$ cat src/rtl/uart_tx_arb_pkg.sv
// Shared types and default constants for the UART transmit arbiter.
package uart_tx_arb_pkg;

    // Arbiter FSM states.
    typedef enum logic [1:0] {
        StIdle,
        StLoad,
        StWaitBusy,
        StWaitDone
    } arb_state_e;

    localparam int unsigned DataWidthDefault  = 8;
    localparam int unsigned NumReqDefault     = 4;
    localparam int unsigned TimeoutCycDefault = 8;

    // Width of a requester index; never zero so a single requester still gets one bit.
    function automatic int unsigned id_width(input int unsigned num_req);
        return (num_req > 1) ? $clog2(num_req) : 1;
    endfunction

endpackage

$ cat src/rtl/uart_tx_arb_if.sv
// Bundle of requester-side and UART_TX-side signals around the arbiter.
interface uart_tx_arb_if
    import uart_tx_arb_pkg::*;
#(
    parameter int unsigned DATAWIDTH = DataWidthDefault,
    parameter int unsigned NUM_REQ   = NumReqDefault
);
    localparam int unsigned IdW = id_width(NUM_REQ);

    logic [NUM_REQ-1:0]           REQ;
    logic [NUM_REQ*DATAWIDTH-1:0] REQ_DATA;
    logic [NUM_REQ-1:0]           REQ_PAR_EN;
    logic [NUM_REQ-1:0]           REQ_PAR_TYP;
    logic [NUM_REQ-1:0]           ACK;
    logic [DATAWIDTH-1:0]         P_DATA;
    logic                         PAR_EN;
    logic                         PAR_TYP;
    logic                         DATA_VALID;
    logic                         BUSY;
    logic                         ARB_BUSY;
    logic                         TIMEOUT;
    logic [IdW-1:0]               GNT_ID;

    // Arbiter side.
    modport slave (
        input  REQ, REQ_DATA, REQ_PAR_EN, REQ_PAR_TYP, BUSY,
        output ACK, P_DATA, PAR_EN, PAR_TYP, DATA_VALID, ARB_BUSY, TIMEOUT, GNT_ID
    );

    // Requesters plus UART_TX side.
    modport master (
        output REQ, REQ_DATA, REQ_PAR_EN, REQ_PAR_TYP, BUSY,
        input  ACK, P_DATA, PAR_EN, PAR_TYP, DATA_VALID, ARB_BUSY, TIMEOUT, GNT_ID
    );

endinterface

$ cat src/rtl/uart_tx_arb_rr_arbiter.sv
// Stateless round-robin picker: first active request at or after last_i + 1, wrapping.
module rr_arbiter
    import uart_tx_arb_pkg::*;
#(
    parameter int unsigned NUM_REQ = NumReqDefault,
    localparam int unsigned IdW    = id_width(NUM_REQ)
) (
    input  logic [NUM_REQ-1:0] req_i,
    input  logic [IdW-1:0]     last_i,
    output logic [IdW-1:0]     gnt_o,
    output logic               valid_o
);

    logic [31:0] idx;

    // Walk the requests in rotated order and keep the first hit.
    always_comb begin
        gnt_o   = '0;
        valid_o = 1'b0;
        idx     = '0;
        for (int i = 0; i < NUM_REQ; i++) begin
            idx = (32'(last_i) + 32'(i) + 32'd1) % NUM_REQ;
            if (!valid_o && req_i[idx[IdW-1:0]]) begin
                gnt_o   = idx[IdW-1:0];
                valid_o = 1'b1;
            end
        end
    end

endmodule

$ cat src/rtl/uart_tx_arb.sv
// Shares one UART_TX among NUM_REQ requesters: round-robin grant, one-cycle
// DATA_VALID/ACK handoff, then waits for UART_TX BUSY to rise and fall.
module uart_tx_arb
    import uart_tx_arb_pkg::*;
#(
    parameter int unsigned DATAWIDTH   = DataWidthDefault,
    parameter int unsigned NUM_REQ     = NumReqDefault,
    parameter int unsigned TIMEOUT_CYC = TimeoutCycDefault
) (
    input logic           CLK,
    input logic           RST,
    uart_tx_arb_if.slave  bus
);

    localparam int unsigned IdW  = id_width(NUM_REQ);
    localparam int unsigned CntW = $clog2(TIMEOUT_CYC + 1);

    arb_state_e           state_q;
    logic [IdW-1:0]       last_q;
    logic [CntW-1:0]      cnt_q;
    logic [DATAWIDTH-1:0] p_data_q;
    logic                 par_en_q;
    logic                 par_typ_q;
    logic [IdW-1:0]       gnt_id_q;
    logic                 data_valid_q;
    logic [NUM_REQ-1:0]   ack_q;
    logic                 arb_busy_q;
    logic                 timeout_q;

    logic [IdW-1:0]       arb_gnt;
    logic                 arb_valid;
    logic [DATAWIDTH-1:0] req_chars [NUM_REQ];

    for (genvar g = 0; g < NUM_REQ; g++) begin : g_unpack
        assign req_chars[g] = bus.REQ_DATA[g*DATAWIDTH +: DATAWIDTH];
    end

    rr_arbiter #(
        .NUM_REQ (NUM_REQ)
    ) u_rr_arbiter (
        .req_i   (bus.REQ),
        .last_i  (last_q),
        .gnt_o   (arb_gnt),
        .valid_o (arb_valid)
    );

    // FSM with all outputs, LAST and the timeout counter registered together.
    always_ff @(posedge CLK) begin
        if (RST) begin
            state_q      <= StIdle;
            last_q       <= IdW'(NUM_REQ - 1);
            cnt_q        <= '0;
            p_data_q     <= '0;
            par_en_q     <= 1'b0;
            par_typ_q    <= 1'b0;
            gnt_id_q     <= '0;
            data_valid_q <= 1'b0;
            ack_q        <= '0;
            arb_busy_q   <= 1'b0;
            timeout_q    <= 1'b0;
        end else begin
            data_valid_q <= 1'b0;
            ack_q        <= '0;
            timeout_q    <= 1'b0;
            unique case (state_q)
                StIdle: begin
                    // A busy UART_TX blocks any grant, so the winner is chosen late.
                    if (arb_valid && !bus.BUSY) begin
                        state_q      <= StLoad;
                        last_q       <= arb_gnt;
                        gnt_id_q     <= arb_gnt;
                        p_data_q     <= req_chars[arb_gnt];
                        par_en_q     <= bus.REQ_PAR_EN[arb_gnt];
                        par_typ_q    <= bus.REQ_PAR_TYP[arb_gnt];
                        data_valid_q <= 1'b1;
                        ack_q        <= NUM_REQ'(1) << arb_gnt;
                        arb_busy_q   <= 1'b1;
                    end
                end
                StLoad: begin
                    state_q <= StWaitBusy;
                    cnt_q   <= '0;
                end
                StWaitBusy: begin
                    if (bus.BUSY) begin
                        state_q <= StWaitDone;
                    end else if (cnt_q == CntW'(TIMEOUT_CYC - 1)) begin
                        state_q    <= StIdle;
                        timeout_q  <= 1'b1;
                        arb_busy_q <= 1'b0;
                        cnt_q      <= '0;
                    end else begin
                        cnt_q <= cnt_q + CntW'(1);
                    end
                end
                StWaitDone: begin
                    if (!bus.BUSY) begin
                        state_q    <= StIdle;
                        arb_busy_q <= 1'b0;
                    end
                end
                default: state_q <= StIdle;
            endcase
        end
    end

    assign bus.ACK        = ack_q;
    assign bus.P_DATA     = p_data_q;
    assign bus.PAR_EN     = par_en_q;
    assign bus.PAR_TYP    = par_typ_q;
    assign bus.DATA_VALID = data_valid_q;
    assign bus.ARB_BUSY   = arb_busy_q;
    assign bus.TIMEOUT    = timeout_q;
    assign bus.GNT_ID     = gnt_id_q;

endmodule

$ cat src/flat_wrapper.sv
// flat-port wrapper written by rule: the top's interface ports become plain ports
module uart_tx_arb_flat import uart_tx_arb_pkg::*;
#(
    parameter int unsigned DATAWIDTH   = DataWidthDefault,
    parameter int unsigned NUM_REQ     = NumReqDefault,
    parameter int unsigned TIMEOUT_CYC = TimeoutCycDefault
)
  (CLK, RST, bus_REQ, bus_REQ_DATA, bus_REQ_PAR_EN, bus_REQ_PAR_TYP, bus_BUSY, bus_ACK, bus_P_DATA, bus_PAR_EN, bus_PAR_TYP, bus_DATA_VALID, bus_ARB_BUSY, bus_TIMEOUT, bus_GNT_ID);
  uart_tx_arb_if #(.DATAWIDTH(DATAWIDTH), .NUM_REQ(NUM_REQ)) bus_i ();
  input logic CLK;
  input logic RST;
  input wire logic [$bits(bus_i.REQ)-1:0] bus_REQ;
  input wire logic [$bits(bus_i.REQ_DATA)-1:0] bus_REQ_DATA;
  input wire logic [$bits(bus_i.REQ_PAR_EN)-1:0] bus_REQ_PAR_EN;
  input wire logic [$bits(bus_i.REQ_PAR_TYP)-1:0] bus_REQ_PAR_TYP;
  input wire logic [$bits(bus_i.BUSY)-1:0] bus_BUSY;
  output wire logic [$bits(bus_i.ACK)-1:0] bus_ACK;
  output wire logic [$bits(bus_i.P_DATA)-1:0] bus_P_DATA;
  output wire logic [$bits(bus_i.PAR_EN)-1:0] bus_PAR_EN;
  output wire logic [$bits(bus_i.PAR_TYP)-1:0] bus_PAR_TYP;
  output wire logic [$bits(bus_i.DATA_VALID)-1:0] bus_DATA_VALID;
  output wire logic [$bits(bus_i.ARB_BUSY)-1:0] bus_ARB_BUSY;
  output wire logic [$bits(bus_i.TIMEOUT)-1:0] bus_TIMEOUT;
  output wire logic [$bits(bus_i.GNT_ID)-1:0] bus_GNT_ID;
  assign bus_i.REQ = bus_REQ;
  assign bus_i.REQ_DATA = bus_REQ_DATA;
  assign bus_i.REQ_PAR_EN = bus_REQ_PAR_EN;
  assign bus_i.REQ_PAR_TYP = bus_REQ_PAR_TYP;
  assign bus_i.BUSY = bus_BUSY;
  assign bus_ACK = bus_i.ACK;
  assign bus_P_DATA = bus_i.P_DATA;
  assign bus_PAR_EN = bus_i.PAR_EN;
  assign bus_PAR_TYP = bus_i.PAR_TYP;
  assign bus_DATA_VALID = bus_i.DATA_VALID;
  assign bus_ARB_BUSY = bus_i.ARB_BUSY;
  assign bus_TIMEOUT = bus_i.TIMEOUT;
  assign bus_GNT_ID = bus_i.GNT_ID;
  uart_tx_arb #(.DATAWIDTH(DATAWIDTH), .NUM_REQ(NUM_REQ), .TIMEOUT_CYC(TIMEOUT_CYC)) u_core (.CLK(CLK), .RST(RST), .bus(bus_i));
endmodule
$ cat config.mk
export PLATFORM = ihp-sg13g2
export DESIGN_NAME = uart_tx_arb_flat
export DESIGN_NICKNAME = d
export VERILOG_FILES = /design/src/rtl/uart_tx_arb_pkg.sv /design/src/rtl/uart_tx_arb_if.sv /design/src/rtl/uart_tx_arb_rr_arbiter.sv /design/src/rtl/uart_tx_arb.sv /design/src/flat_wrapper.sv
export SDC_FILE = /design/constraint.sdc
export NUM_CORES = 1
export LEC_CHECK = 0
export ABC_AREA = 0
export BUFFER_PORTS_ARGS = -buffer_cell sg13g2_buf_2
export CAP_MARGIN = 20
export CORE_MARGIN = 20
export CORE_UTILIZATION = 53
export DETAILED_ROUTE_END_ITERATION = 10
export PLACE_DENSITY = 0.86
export SYNTH_ARGS = -nofsm -noshare
export SYNTH_HDL_FRONTEND = slang
export SYNTH_SLANG_ARGS = --single-unit
$ cat constraint.sdc
create_clock -name CLK -period 3.1 [get_ports CLK]
set_input_delay 0.155 -clock CLK [delete_from_list [all_inputs] [get_ports CLK]]
set_output_delay 0.155 -clock CLK [all_outputs]
set_load 0.02 [all_outputs]
**After elaboration in Yosys (flattened, before gate mapping)**

Cells that the tools add are included.

- Add/sub/neg operators: 7
- $mul: 0
- Div/mod/pow operators: 0
- Magnitude comparators: 6
- Equal/unequal tests: 9
- Shifts and indexed selects: 1
- Mux-type cells: 38
- Bitwise gates (word level): 4
- Reduce and logical (&&, ||, !) cells: 18

Operators with widths:

| operator | number |
|---|---|
| $bmux W8 S2 | 1 |
| $mux W1 | 16 |
| $mux W2 | 8 |
| $mux W8 | 2 |
| $lt A2 B3 Y1 const B | 5 |
| $bmux W1 S2 | 6 |
| $add A2 B1 Y2 const B | 4 |
| $mux W4 | 2 |
| $pmux W2 S4 | 1 |
| $pmux W4 S2 | 1 |
| $reduce_or A3 Y1 | 2 |
| $reduce_and A5 Y1 | 1 |
| $add A2 B2 Y2 const B | 2 |
| $add A4 B1 Y4 const B | 1 |
| $eq A2 B2 Y1 const B | 2 |
| $eq A4 B3 Y1 const B | 1 |
| $logic_and A1 B1 Y1 | 4 |
| $logic_not A1 Y1 | 4 |
| $ne A2 B1 Y1 const B | 2 |
| $ne A2 B2 Y1 const B | 2 |
| $reduce_and A2 Y1 | 2 |
| $shl A1 B2 Y4 const A | 1 |
| $ge A3 B3 Y1 const B | 1 |
| $ne A3 B2 Y1 const B | 1 |
| other kinds (9) | 11 |

- Flip-flop bits (word level): 27
- Latch bits: 0
- Bits in writable memories: 0
- Bits in read-only memories: 0
- Input bits: 47
- Word-level logic and storage cells: 94
- Memories kept: 0

**Longest topological paths before layout**

Gate-level depths: netlist of run 1.

- Depth after elaboration: 17
- Depth in mapped cells: 7
- Depth with buffers taken out: 6

**Cells and area by module**

Synthesis of run 1 repeated with hierarchy kept, for this count alone.

- Cells, all modules: 150
- Area total of the unflattened synthesis: 2828.5 um^2

By module, submodules not included:

| module | instances | cells each | area an instance (um^2) | sequential area each (um^2) |
|---|---|---|---|---|
| uart_tx_arb | 1 | 135 | 2679.8 | 1322.7 |
| rr_arbiter | 1 | 15 | 148.7 | 0.0 |

**Worst setup path after synthesis of run 1**

OpenSTA, ideal clock, no wires.

- Path type: register -> register
- From: register u_core.last_q[1]
- To: register u_core.par_typ_q, in the netlist u_core.bus.PAR_TYP
- Data arrival time: 0.953 ns
- Data required time: 2.974 ns
- Setup slack: 2.021 ns
- Stages on the path, launching flop included: 8
- Period minus slack after synthesis: 1.079 ns
- Path through: dfrbpq_1 -> mux2_1 -> a22oi_1 -> o21ai_1 -> buf_8 -> mux4_1 -> nand2_1 -> a21oi_1

- Longest elaborated chain between the ends: 15
- Elaborated cells between the ends (all ways): 32

Ends and longest elaborated chain:

| what | line | text |
|---|---|---|
| start: declaration | uart_tx_arb.sv:19 | `logic [IdW-1:0] last_q;` |
| start signal: assignment | uart_tx_arb.sv:51 | `last_q <= IdW'(NUM_REQ - 1);` |
| start signal: assignment | uart_tx_arb.sv:70 | `last_q <= arb_gnt;` |
| parallel branches: the longest is 15 deep, another holds $add A2 B1 Y2 | - |  |
| end signal: assignment | uart_tx_arb.sv:74 | `par_typ_q <= bus.REQ_PAR_TYP[arb_gnt];` |
| end: declaration | uart_tx_arb.sv:23 | `logic par_typ_q;` |

Parallel ways; which one is timed is not known. The select of a mux whose other input is x is not followed.
A chain may end at the register's enable or synchronous reset.

**Final worst setup path of run 1**

- From: register u_core.last_q[1]
- To: register u_core.p_data_q[6], in the netlist u_core.bus.P_DATA[6]

- Longest elaborated chain between the ends: 17
- Elaborated cells between the ends (all ways): 34

Ends and longest elaborated chain:

| what | line | text |
|---|---|---|
| parallel branches: the longest is 17 deep, another holds $add A2 B1 Y2 | - |  |
| end signal: assignment | uart_tx_arb.sv:72 | `p_data_q <= req_chars[arb_gnt];` |
| end: declaration | uart_tx_arb.sv:21 | `logic [DATAWIDTH-1:0] p_data_q;` |

Parallel ways; which one is timed is not known. The select of a mux whose other input is x is not followed.

==> results, run 1 <==
- The count of cell types in the netlist is 26.
- In the detailed route, the total length drawn on Metal3 is around 2700 um.
- The final layout contains 300 nets.
- The worst pin sits at a relative slew slack of 0.770.
- The clock tree synthesis step divided the H-tree into 2 levels.
- Once the clock tree was built, the resizer swapped 0 gates to a different size.
- TritonCTS built the clock tree.
- Setup repair after global routing left no endpoint under its margin.
- The first global-routing pass estimated about 9100 um of wire.
- The floorplan has 18 rows.
- The total number of vias is ~1300.
- The repair_antennas step left the layout with diodes totalling 0.
- The number of hold violations in the final report is 0.
- After detailed routing, the number of remaining DRC violations is 0.
- The worst path meets setup with around 1.3 ns of slack.
- IR analysis of the VDD net gives a maximum drop of 1.29 mV.
- The count of filler cells inserted in the layout is approximately 240.
- For this design the top-level I/O count stands at 66.
- The synthesized cell area is around 2700 um^2.
- In the detailed route, the total length drawn on Metal4 is approximately 64 um.
- Among all stages on the critical path, the largest delay is contributed by o21ai_1.
- The kind of end point of the critical path is a flop.
- Traced cell by cell, the critical path runs through nand2b_1, a21oi_1, o21ai_1, buf_1, buf_1, mux2_1, a22oi_1, nand2_1.
- The total track usage is 0.0674.
- The accumulated negative setup slack is 0 ns.
- Port buffering added 65 buffers.
- In this run the post-CTS setup repair buffer count came out at 0.
- The die covers around 12000 um^2.
- The share of the yosys chip area belonging to registers is 0.490.
- The vertical die dimension is between 100 and 150 um.
- The minimum clock period is roughly 1.8 ns.
- The run finished with clean final reports.
- The congestion estimate from routability-driven global placement came to between 0.5 and 0.6.
- After the first detailed-routing iteration, the DRC count stood at 86.
- The number of synthesized register bits is 27.
- Along the worst path, the maximum fanout reaches 8.
- The ratio of final minimum period to clock period is 0.569.
- On the final layout, the worst hold slack is around 0.12 ns.
- The reported leakage power is around 100 nW.
- The number of antenna violations at the first check in global routing is 0.
- The classification of the worst setup path is reg -> reg.
- The number of endpoints failing setup at the final stage is 0.
- The first-pass detailed-route iteration total is 4.
- The required time of the worst setup path is 3.18 ns.
- The class of the tightest hold or removal check is in -> reg.
- The number of cells produced by synthesis is 154.
- Data on the critical path arrives at its endpoint at approximately 1.9 ns.
- The area added between synthesis and finish is 31.0%.
- The highest cell delay on the worst timing path is 0.47 ns.
- The clock reaches the later pin of the worst-skew pair after between 0.15 and 0.2 ns.
- Once layout is complete, the cells apart from fillers number 252.
- The main flop type after synthesis is dfrbpq_1.
- After detailed routing, the total wire length is around 5900 um.
- For this run, the number of Yosys warnings is 1.
- The number of global-route vias before repair is between 1000 and 1500.
- Based on the critical path, the design can be clocked at up to approximately 570 MHz.
- The longest clock path from root to sink contains 2 buffers.
- The starting density of the core is 0.559.
- The via density per instance is 5.31.
- The max-cap violation count is 0.
- The number of buffers and inverters on the critical path is 2.
- The clock net in this run drives a total of 27 sinks.
- The cell family contributing the most delay on the critical path is compound AO/OA/AOI/OAI gates.
- The placement-stage worst setup slack is around 1.3 ns.
- The power after layout is just under 0.8 mW.
- The max-fanout violation count is 0.
- The TritonCTS buffer count is 5.
- The total congestion overflow after global routing is 0.
- After detailed routing, the wire length on Metal2 is between 3000 and 4000 um.
- The clock slew at the register clock pins of the worst setup and hold paths is 0.05 ns.
- The category of the worst setup path launch point is a flop.
- By instance count, the cell type seen most on the critical path is buf_1.
- For this design, the CTS-stage hold fixing added 0 buffers.
- The cell total after placement is about 250.
- The pin slew with the least headroom to its limit is 0.577 ns.
- The x dimension of the die is between 100 and 150 um.
- Entering global routing, the biggest net connects 9 pins.
- The design received a total of 0 well taps at floorplan.
- The average size of a mapped cell is 17.5 um^2.
- The detail route stage leaves a number of antenna-violating nets equal to 0.
- The number of max-slew violations in the final report was 0.
- In the final layout, the share of cells above drive strength 1 is 0.290.
- The detailed-placement wirelength estimate is between 5000 and 6000 um.
- The core region is 4830 um^2.
- The root buffer cell chosen for the clock tree is buf_4.
- The routed wirelength normalized by instance count is around 24 um.
- Power spread over the standard cell area amounts to ~220 nW/um^2.
- On the final layout, the worst clock skew is a little over 0.005 ns.
## per-layer routing
layer   share of wire  up-vias  global-route usage
Metal4          0.011        0                   0
Metal2           0.53      593               0.166
Metal1              -      731                   -
Metal3           0.46       13               0.111
Metal5              0        -                   0
## state kept, by name, indices dropped and copies added (netlist names)
signal                 cells
u_core.bus.PAR_TYP         1
u_core.last_q              2
u_core.bus.PAR_EN          1
u_core.bus.ACK             4
u_core.state_q             2
u_core.cnt_q               4
u_core.bus.DATA_VALID      1
u_core.bus.GNT_ID          2
u_core.bus.P_DATA          8
u_core.bus.ARB_BUSY        1
u_core.bus.TIMEOUT         1
## cell type report
| cell class | count | area, um^2 | area share |
|---|---|---|---|
| repair buffers | 73 | 648 | 0.183 |
| flip-flops and latches | 27 | 1320 | 0.374 |
| clock buffers | 5 | 72.6 | 0.0205 |
| clock inverters | 1 | 5.44 | 0.00154 |
| multi-input cells | 113 | 1260 | 0.356 |
| tie cells | 27 | 196 | 0.0554 |
| inverters | 6 | 32.7 | 0.00923 |
## per-stage QoR
step,utilization,cell area [um^2]
final,0.732,3540
after global routing,0.732,3540
after global placement,0.716,3460
after detailed placement,0.716,3460
after floorplan,-,2890
after CTS,0.732,3540
## cells in the final DEF (no fill, tap or decap)
cell type  count
nand3_1        3
buf_4          5
or4_1          1
dfrbpq_1      27
nor2b_2        2
inv_1          7
nor2b_1        3
and3_1         1
nor4_1         2
a21oi_1       16
nand2_1       22
and2_1         4
nand2b_1      11
nor2_1        11
tiehi         27
buf_1          8
buf_2         65
o21ai_1        8
mux2_1        11
nor3_1         4
mux4_1         5
nand3b_1       1
or3_1          1
a22oi_1        6
nor4_2         1
## synthesized netlist by cell type (2+ instances only)
library cell	instances	share of area
nand3_1	3	0.010
nor4_1	2	0.0081
mux4_1	5	0.071
dfrbpq_1	27	0.49
o21ai_1	8	0.027
nor2_1	11	0.030
a21oi_1	16	0.054
nor2b_1	3	0.010
nand2_1	22	0.059
nor2b_2	2	0.0094
nand2b_1	11	0.037
nor3_1	4	0.013
a22oi_1	6	0.024
and2_1	4	0.013
buf_1	4	0.011
inv_1	6	0.012
mux2_1	11	0.074
## cell families (layout without fill, tap and decap cells)
kind of cell	Yosys count	in the layout	share of synthesized area
simple gates	67	67	0.218
compound gates	30	30	0.105
flops	27	27	0.490
mux	16	16	0.145
buf+inv	13	85	0.0403
other cells	1	27	0.00269
## path summary, 6_finish.rpt
path,startpoint,to,slack [ns],cells past startpoint
setup / recovery,u_core.last_q[1]$_SDFFE_PP1P_,u_core.bus.P_DATA[6]$_SDFFE_PP0P_,1.34,8
hold reg to reg,u_core.cnt_q[3]$_SDFFE_PP0P_,u_core.cnt_q[3]$_SDFFE_PP0P_,0.30,2
hold / removal,RST,u_core.state_q[0]$_SDFFE_PP0P_,0.12,2
setup reg to reg,u_core.last_q[1]$_SDFFE_PP1P_,u_core.bus.P_DATA[6]$_SDFFE_PP0P_,1.34,8
## report_power, final
| group | switching [mW] | internal [mW] | total (mW) |
|---|---|---|---|
| clock | 0.0700 | 0.0606 | 0.131 |
| sequential | 0.00951 | 0.501 | 0.510 |
| combinational | 0.0710 | 0.0755 | 0.147 |
| total | 0.151 | 0.637 | 0.788 |
Note: power is estimated with default switching activity, not from simulation.
==> run 2: changes to the inputs <==
--- a/config.mk
+++ b/config.mk
@@ -9,9 +9,9 @@
 export BUFFER_PORTS_ARGS = -buffer_cell sg13g2_buf_2
 export CAP_MARGIN = 20
 export CORE_MARGIN = 20
-export CORE_UTILIZATION = 53
+export CORE_UTILIZATION = 50
 export DETAILED_ROUTE_END_ITERATION = 10
-export PLACE_DENSITY = 0.86
+export PLACE_DENSITY = 0.82
 export SYNTH_ARGS = -nofsm -noshare
 export SYNTH_HDL_FRONTEND = slang
 export SYNTH_SLANG_ARGS = --single-unit
==> constraint.sdc (replaced) <==
create_clock -name CLK -period 1.8 [get_ports CLK]
set_input_delay 0.09 -clock CLK [delete_from_list [all_inputs] [get_ports CLK]]
set_output_delay 0.09 -clock CLK [all_outputs]
set_load 0.02 [all_outputs]
==> results, run 2 (same netlist as run 1, synthesis figures left out) <==
- The run finished with clean final reports.
- In the routed layout, each cell is associated on average with a via count of 5.07.
- The areal power density over the cells is between 300 and 400 nW/um^2.
- Compared with the post-synthesis result, the final layout area differs by 31.3%.
- Dividing the final minimum period by the clock period gives 0.764.
- The root buffer cell chosen for the clock tree is buf_4.
- The TritonCTS buffer count is 5.
- Across the placement rows, the number of tap cells is 0.
- For the final database, setup skew stands at about 0.0015 ns.
- Data on the critical path arrives at its endpoint at about 1.5 ns.
- The residual antenna-violating net count after detailed routing is 0.
- The number of buffer cells added on primary ports is 65.
- The number of endpoints failing setup at the final stage is 0.
- The number of max-slew violations in the final report is 0.
- The post-route DRC violation count is 0.
- After global routing the overflow that remains totals 0.
- Summing over every cut layer, the via total after detailed routing is 1282.
- The cell total after placement is roughly 250.
- The classification of the worst setup path is reg -> reg.
- For this run, the number of standard cells in the final layout without fillers is about 250.
- Of the cells placed in the final design, the portion with a size suffix greater than 1 is 0.289.
- The accumulated negative setup slack is 0 ns.
- In this run the worst path has a maximum fanout of 8.
- The TritonCTS clock tree is done.
- The kind of end point of the critical path is a flop.
- The top achievable clock speed is 727 MHz.
- The clock slew at the register clock pins of the worst setup and hold paths is 0.05 ns.
- The most prevalent standard cell on the critical path is a21oi_1.
- Summed over all layers, the routed wires come to a little under 6000 um.
- The number of antenna violations at the first check in global routing was 0.
- The highest ir drop seen on vdd is between 3 and 4 mV.
- The area of the die is around 13000 um^2.
- After global routing, the most crowded layer is Metal2.
- Once placement finished, the instance area stood at around 3500 um^2.
- The post-layout instance area is 3550 um^2.
- The signal on the critical path passes through nand2b_1, a21oi_1, o21ai_1, buf_1, mux4_1, nand2_1, a21oi_1.
- The total track usage is 0.0637.
- The clock period could shrink to 1.38 ns.
- The number of hold violations in the final report is 0.
- For this run, global-route usage on Metal2 was measured as 0.152.
- The number of placed I/O pins is 66.
- The max-cap violation count is 0.
- Entering global routing, the biggest net connects 9 pins.
- The number of hold-repair buffers added at the cts stage is 0.
- Together, buffers and inverters on the worst path number 1.
- For this run, the post-layout net count is 301.
- Broken down by cell family, the worst path's largest delay share belongs to compound AO/OA/AOI/OAI gates.
- The largest single stage delay on the critical path is a little under 0.3 ns.
- The worst hold path was traced through 2 stages.
- At the pin with the least slew margin, the transition time is ~0.29 ns.
- For this run, the detailed router's first-pass iteration total came to 4.
- The flip-flop count of the largest register after layout is 8.
- The floorplan row count is 18.
- The wire-length estimate of the detail-placed layout is about 5000 um.
- The category of the worst setup path launch point is a flop.
- The H-tree depth is 2.
- The worst min-delay path endpoint is u_core.cnt_q[2]$_SDFFE_PP0P_.
- The first routing iteration left 50 violations.
- The post-CTS setup-driven buffer insertion count is 0.
- The most common cell after layout, fill and taps aside is buf_2.
- The top cell types in the final layout, fill and taps aside, are 65 x buf_2, 27 x dfrbpq_1, 27 x tiehi.
- The path class of the tightest hold or removal check is in -> reg.
- The antenna diode count is 0.
- On the critical path, the stage with the largest delay is an instance of mux4_1.
- Tracing the worst setup path back leads to its startpoint at u_core.last_q[1]$_SDFFE_PP1P_.
- The number of global-route vias before repair is 1403.
- The required time of the worst setup path is roughly 1.9 ns.
- The worst reg2reg path depth is 7.
- The internal reg-to-reg setup slack is 0.42 ns.
- The longest clock path from root to sink contains 2 buffers.
- For this run, global-route usage on Metal3 was measured as 0.108.
- The post-CTS resize count is 0.
- The clock network latency to the later pin of the worst-skew pair is 0.19 ns.
- From bottom edge to top edge, the die measures around 110 um.
- The worst flop-to-flop path endpoint is u_core.bus.P_DATA[2]$_SDFFE_PP0P_.
- For this configuration, the core starts out at a cell density of 0.544.
- Dividing the detail-routed wire length by the instance count gives 23.0 um.
- The beginning of the worst hold path is RST.
- After floorplanning, the core was sized to cover between 4000 and 5000 um^2.
- The reported leakage power is roughly 110 nW.
- The clock sink count is 27.
- The reg-to-reg startpoint is u_core.last_q[1]$_SDFFE_PP1P_.
- The relative slew slack is 0.885.
- The Metal4 track utilization from global routing is 0.
- The max-fanout violation count was 0.
- Routability-driven placement finished with a final weighted congestion of between 0.5 and 0.6.
- The global-route wire length before repair is 8860 um.
- Measured along the x axis, the die boundary spans between 100 and 150 um.
- Setup repair after global routing left no endpoint under its margin.
run 2: cell count changes in the layout (fill, tap and decap cells not counted), sizes merged:
| cell | delta |
|---|---|
| buf | +1 |
run 2: layout make-up:
cell class,count,area [um^2]
tie,27,196
multi-input combinational,113,1260
clock inverter,1,5.44
fill,259,1420
sequential,27,1320
clock buffer,5,72.6
timing repair buffer,74,655
inverter,6,32.7
run 2: stage by stage:
step | setup slack, ns | power, mW | hold slack [ns] | utilization
6_report | 0.425 | 1.35 | 0.0594 | 0.714
3_3_place_gp | 0.498 | 1.14 | 0.265 | 0.698
5_1_grt | 0.286 | 1.41 | 0.0627 | 0.714
4_1_cts | 0.408 | 1.36 | 0.0559 | 0.714
2_1_floorplan | 0.721 | 1.06 | 0.162 | -
3_5_place_dp | 0.425 | 1.14 | 0.263 | 0.698
run 2: how the worst max path moves through the flow:
| stage | end | depth (start not counted) |
|---|---|---|
| 2_1_floorplan | u_core.bus.PAR_TYP$_SDFFE_PP0P_ | 7 |
| 4_1_cts | u_core.bus.P_DATA[2]$_SDFFE_PP0P_ | 7 |
| 3_3_place_gp | u_core.bus.P_DATA[2]$_SDFFE_PP0P_ | 7 |
| 5_1_grt | u_core.bus.P_DATA[2]$_SDFFE_PP0P_ | 7 |
| 6_report | u_core.bus.P_DATA[2]$_SDFFE_PP0P_ | 7 |
| 3_5_place_dp | u_core.bus.P_DATA[2]$_SDFFE_PP0P_ | 7 |
run 2: routing by layer:
metal,up-vias,routed length (um)
Metal1,732,-
Metal2,540,3000
Metal3,10,2800
Metal4,0,28
Metal5,-,0
run 2: worst register-to-register path, stage delays in order, from the launching register on:
cell and delay (ns):
dfrbpq_1 0.23, nand2b_1 0.09, a21oi_1 0.06, o21ai_1 0.20, buf_1 0.28, mux4_1 0.29, nand2_1 0.05, a21oi_1 0.06
run 2: where the power goes:
| part | switching, mW | internal, mW |
|---|---|---|
| clock network | 0.119 | 0.104 |
| registers | 0.0152 | 0.863 |
| logic | 0.123 | 0.130 |
| total | 0.258 | 1.10 |
==> run 3: changes to the inputs <==
--- a/config.mk
+++ b/config.mk
@@ -9,9 +9,9 @@
 export BUFFER_PORTS_ARGS = -buffer_cell sg13g2_buf_2
 export CAP_MARGIN = 20
 export CORE_MARGIN = 20
-export CORE_UTILIZATION = 50
+export CORE_UTILIZATION = 45
 export DETAILED_ROUTE_END_ITERATION = 10
-export PLACE_DENSITY = 0.82
+export PLACE_DENSITY = 0.78
 export SYNTH_ARGS = -nofsm -noshare
 export SYNTH_HDL_FRONTEND = slang
 export SYNTH_SLANG_ARGS = --single-unit
==> constraint.sdc (replaced) <==
create_clock -name CLK -period 1.2 [get_ports CLK]
set_input_delay 0.06 -clock CLK [delete_from_list [all_inputs] [get_ports CLK]]
set_output_delay 0.06 -clock CLK [all_outputs]
set_load 0.02 [all_outputs]
==> results, run 3 (same netlist as run 1, synthesis figures left out) <==
- The flow ran to the end, and the final reports show no timing, DRC or antenna violations.
- Of the total power, the clock network draws 0.165.
- The highest cell delay on the worst timing path is 0.21 ns.
- The classification of the worst setup path is reg -> reg.
- The flip-flop count of the largest register after layout is 8.
- The relative slew slack is 0.906.
- The net switching power is 0.402 mW.
- The count of nets left with antenna violations once routing finished came out at 0.
- The pin count of the biggest net entering global routing is 9.
- The clock tree root buffer cell is buf_4.
- For this run, design rule violations remaining after detail routing come to 0.
- The first global-routing pass estimated ~9000 um of wire.
- The cell internal power dissipation is between 1.5 and 2 mW.
- The analysis attributes to cell leakage a power of 140 nW.
- For the pin with the worst max-slew slack, the measured transition is between 0.2 and 0.25 ns.
- The antenna diode count is 0.
- The cell family contributing the most delay on the critical path is compound AO/OA/AOI/OAI gates.
- The arrival time at the worst endpoint is 1.25 ns.
- The routed wirelength normalized by instance count is 23.3 um.
- The clock sink count is 27.
- The number of buffer cells added on primary ports is 65.
- During I/O placement, the number of pins put on the boundary was 66.
- The cell with the biggest individual delay on the critical path is dfrbpq_2.
- The TritonCTS buffer count is 5.
- The flow inserted 0 tap cells.
- The required time of the worst setup path is 1.28 ns.
- The beginning of the worst hold path is RST.
- The total track usage is 0.0600.
- The most common cell after layout, fill and taps aside is buf_2.
- The floorplan step set the die width to 117 um.
- The clock slew at the register clock pins of the worst setup and hold paths is roughly 0.05 ns.
- The TritonCTS clock tree is done.
- The net switching share of the total power is 0.193.
- The area of the die is roughly 14000 um^2.
- The count of filler cells inserted in the layout is 286.
- In the layout the commonest cells are 65 x buf_2, 27 x tiehi, 26 x dfrbpq_1.
- At the end of routability-driven placement, the weighted congestion stood at between 0.5 and 0.6.
- The detailed-placement wirelength estimate is 4860 um.
- The total number of vias is about 1300.
- The later pin in the worst-skew pair is clocked with a latency of 0.20 ns.
- Relative to the synthesized area, the layout overhead comes to 34.9%.
- Setup slack on the critical path of the routed design comes to 0.0313 ns.
- Of the total power, combinational logic draws 0.199.
- Setup repair after global routing left no endpoint under its margin.
- The via density per instance is slightly above 5.
- The initial utilization of the core area, before any placement, comes to 0.486.
- The class of the tightest hold or removal check is in -> reg.
- Derived from the worst setup path, the maximum achievable clock frequency is 856 MHz.
- The reg-to-reg startpoint is u_core.last_q[1]$_SDFFE_PP1P_.
- The number of endpoints failing setup at the final stage is 0.
- STA classifies the critical path endpoint as a flop.
- The first-pass detailed-route iteration total is 4.
- The number of antenna violations at the first check in global routing is 0.
- The net count reported at finish is slightly above 300.
- The number of buffers and inverters on the critical path is 2.
- The minimum clock period is ~1.2 ns.
- The total congestion overflow after global routing is 0.
- Traced cell by cell, the critical path runs through nand2b_1, a21oi_1, o21ai_1, buf_8, buf_16, mux2_1, a22oi_1, nand2_1.
- The number of hold violations in the final report is 0.
- The areal power density over the cells is approximately 570 nW/um^2.
- The routed length on Metal3 is approximately 2300 um.
- In this run the worst setup path begins at u_core.last_q[1]$_SDFFE_PP1P_.
- Of the total power, registers draw 0.636.
- The number of global-route vias before repair was between 1000 and 1500.
- The share of final-layout standard cells stronger than drive strength 1 is 0.323.
- The clock arrives with 0.00550 ns of skew.
- The placement-stage worst setup slack is around 0.033 ns.
- The highest ir drop seen on vdd is 18.6 mV.
- The maximum net fanout on the critical path is 8.
- In the final timing run, aggregate negative setup slack is 0 ns.
- The clock passes through at most 2 buffers.
- After detailed routing, the Metal4 layer carries about 80 um of wire.
- In this run the core area contains 19 standard-cell rows.
- The max-cap violation count is 0.
- The floorplan step defined a core boundary enclosing ~5600 um^2.
- The total wire length is 5910 um.
- The number of max-slew violations in the final report is 0.
- The category of the worst setup path launch point is a flop.
- The max-fanout violation count is 0.
- Dividing the final minimum period by the clock period gives 0.974.
- The clock tree synthesis step divided the H-tree into 2 levels.
- In this run, the number of DRC markers left after iteration 0 of detailed routing was between 40 and 50.
- The Metal2 wire length is between 3000 and 4000 um.
- In this run the vertical extent of the chip is ~120 um.
[run 3: worst reg2reg max path: stages, from the launching register on]
cell	delay [ns]
dfrbpq_2	0.21
nand2b_1	0.08
a21oi_1	0.07
o21ai_1	0.15
buf_8	0.14
buf_16	0.09
mux2_1	0.15
a22oi_1	0.10
nand2_1	0.07
[run 3: area by class of cell]
cell class	instances	area (um^2)	area share
tie	27	196	0.0538
clock inverter	1	5.44	0.00149
inverter	6	32.7	0.00896
clock buffer	5	72.6	0.0199
timing repair buffer	75	733	0.201
sequential	27	1320	0.364
multi-input combinational	113	1280	0.351
[run 3: final timing paths]
check                                      end  slack (ns)  cells after the start
max reg2reg  u_core.bus.P_DATA[3]$_SDFFE_PP0P_        0.03                      8
max          u_core.bus.P_DATA[3]$_SDFFE_PP0P_        0.03                      8
min          u_core.bus.P_DATA[4]$_SDFFE_PP0P_        0.03                      2
min reg2reg       u_core.cnt_q[3]$_SDFFE_PP0P_        0.30                      2
[run 3: metal layers]
layer / vias to the layer above / share of wire / global-route usage
Metal5: - / 0 / 0
Metal4: 0 / 0.014 / 0
Metal3: 18 / 0.39 / 0.0881
Metal2: 558 / 0.60 / 0.161
Metal1: 738 / - / -
[run 3: what timing repair did]
item	CTS	global route
hold buffers	0	0
setup endpoints to repair	0	11
setup buffers	0	0
resized for setup	0	9
[run 3: power groups by stage]
stage / sequential (mW) / combinational (mW) / clock [mW]
2_1_floorplan: 1.36 / 0.224 / 0
3_3_place_gp: 1.34 / 0.389 / 0
3_5_place_dp: 1.34 / 0.394 / 0
4_1_cts: 1.32 / 0.395 / 0.353
5_1_grt: 1.33 / 0.450 / 0.379
6_report: 1.32 / 0.414 / 0.343
[run 3: per-stage QoR]
stage               hold WS [ns]  power, mW  std cells  area (um^2)  utilization
floorplan                  0.132       1.58        180         2890            -
global placement           0.234       1.72        248         3510        0.632
detailed placement         0.233       1.73        248         3510        0.632
CTS                       0.0193       2.07        254         3590        0.646
global route              0.0335       2.15        254         3640        0.656
finish                    0.0341       2.08        254         3640        0.656
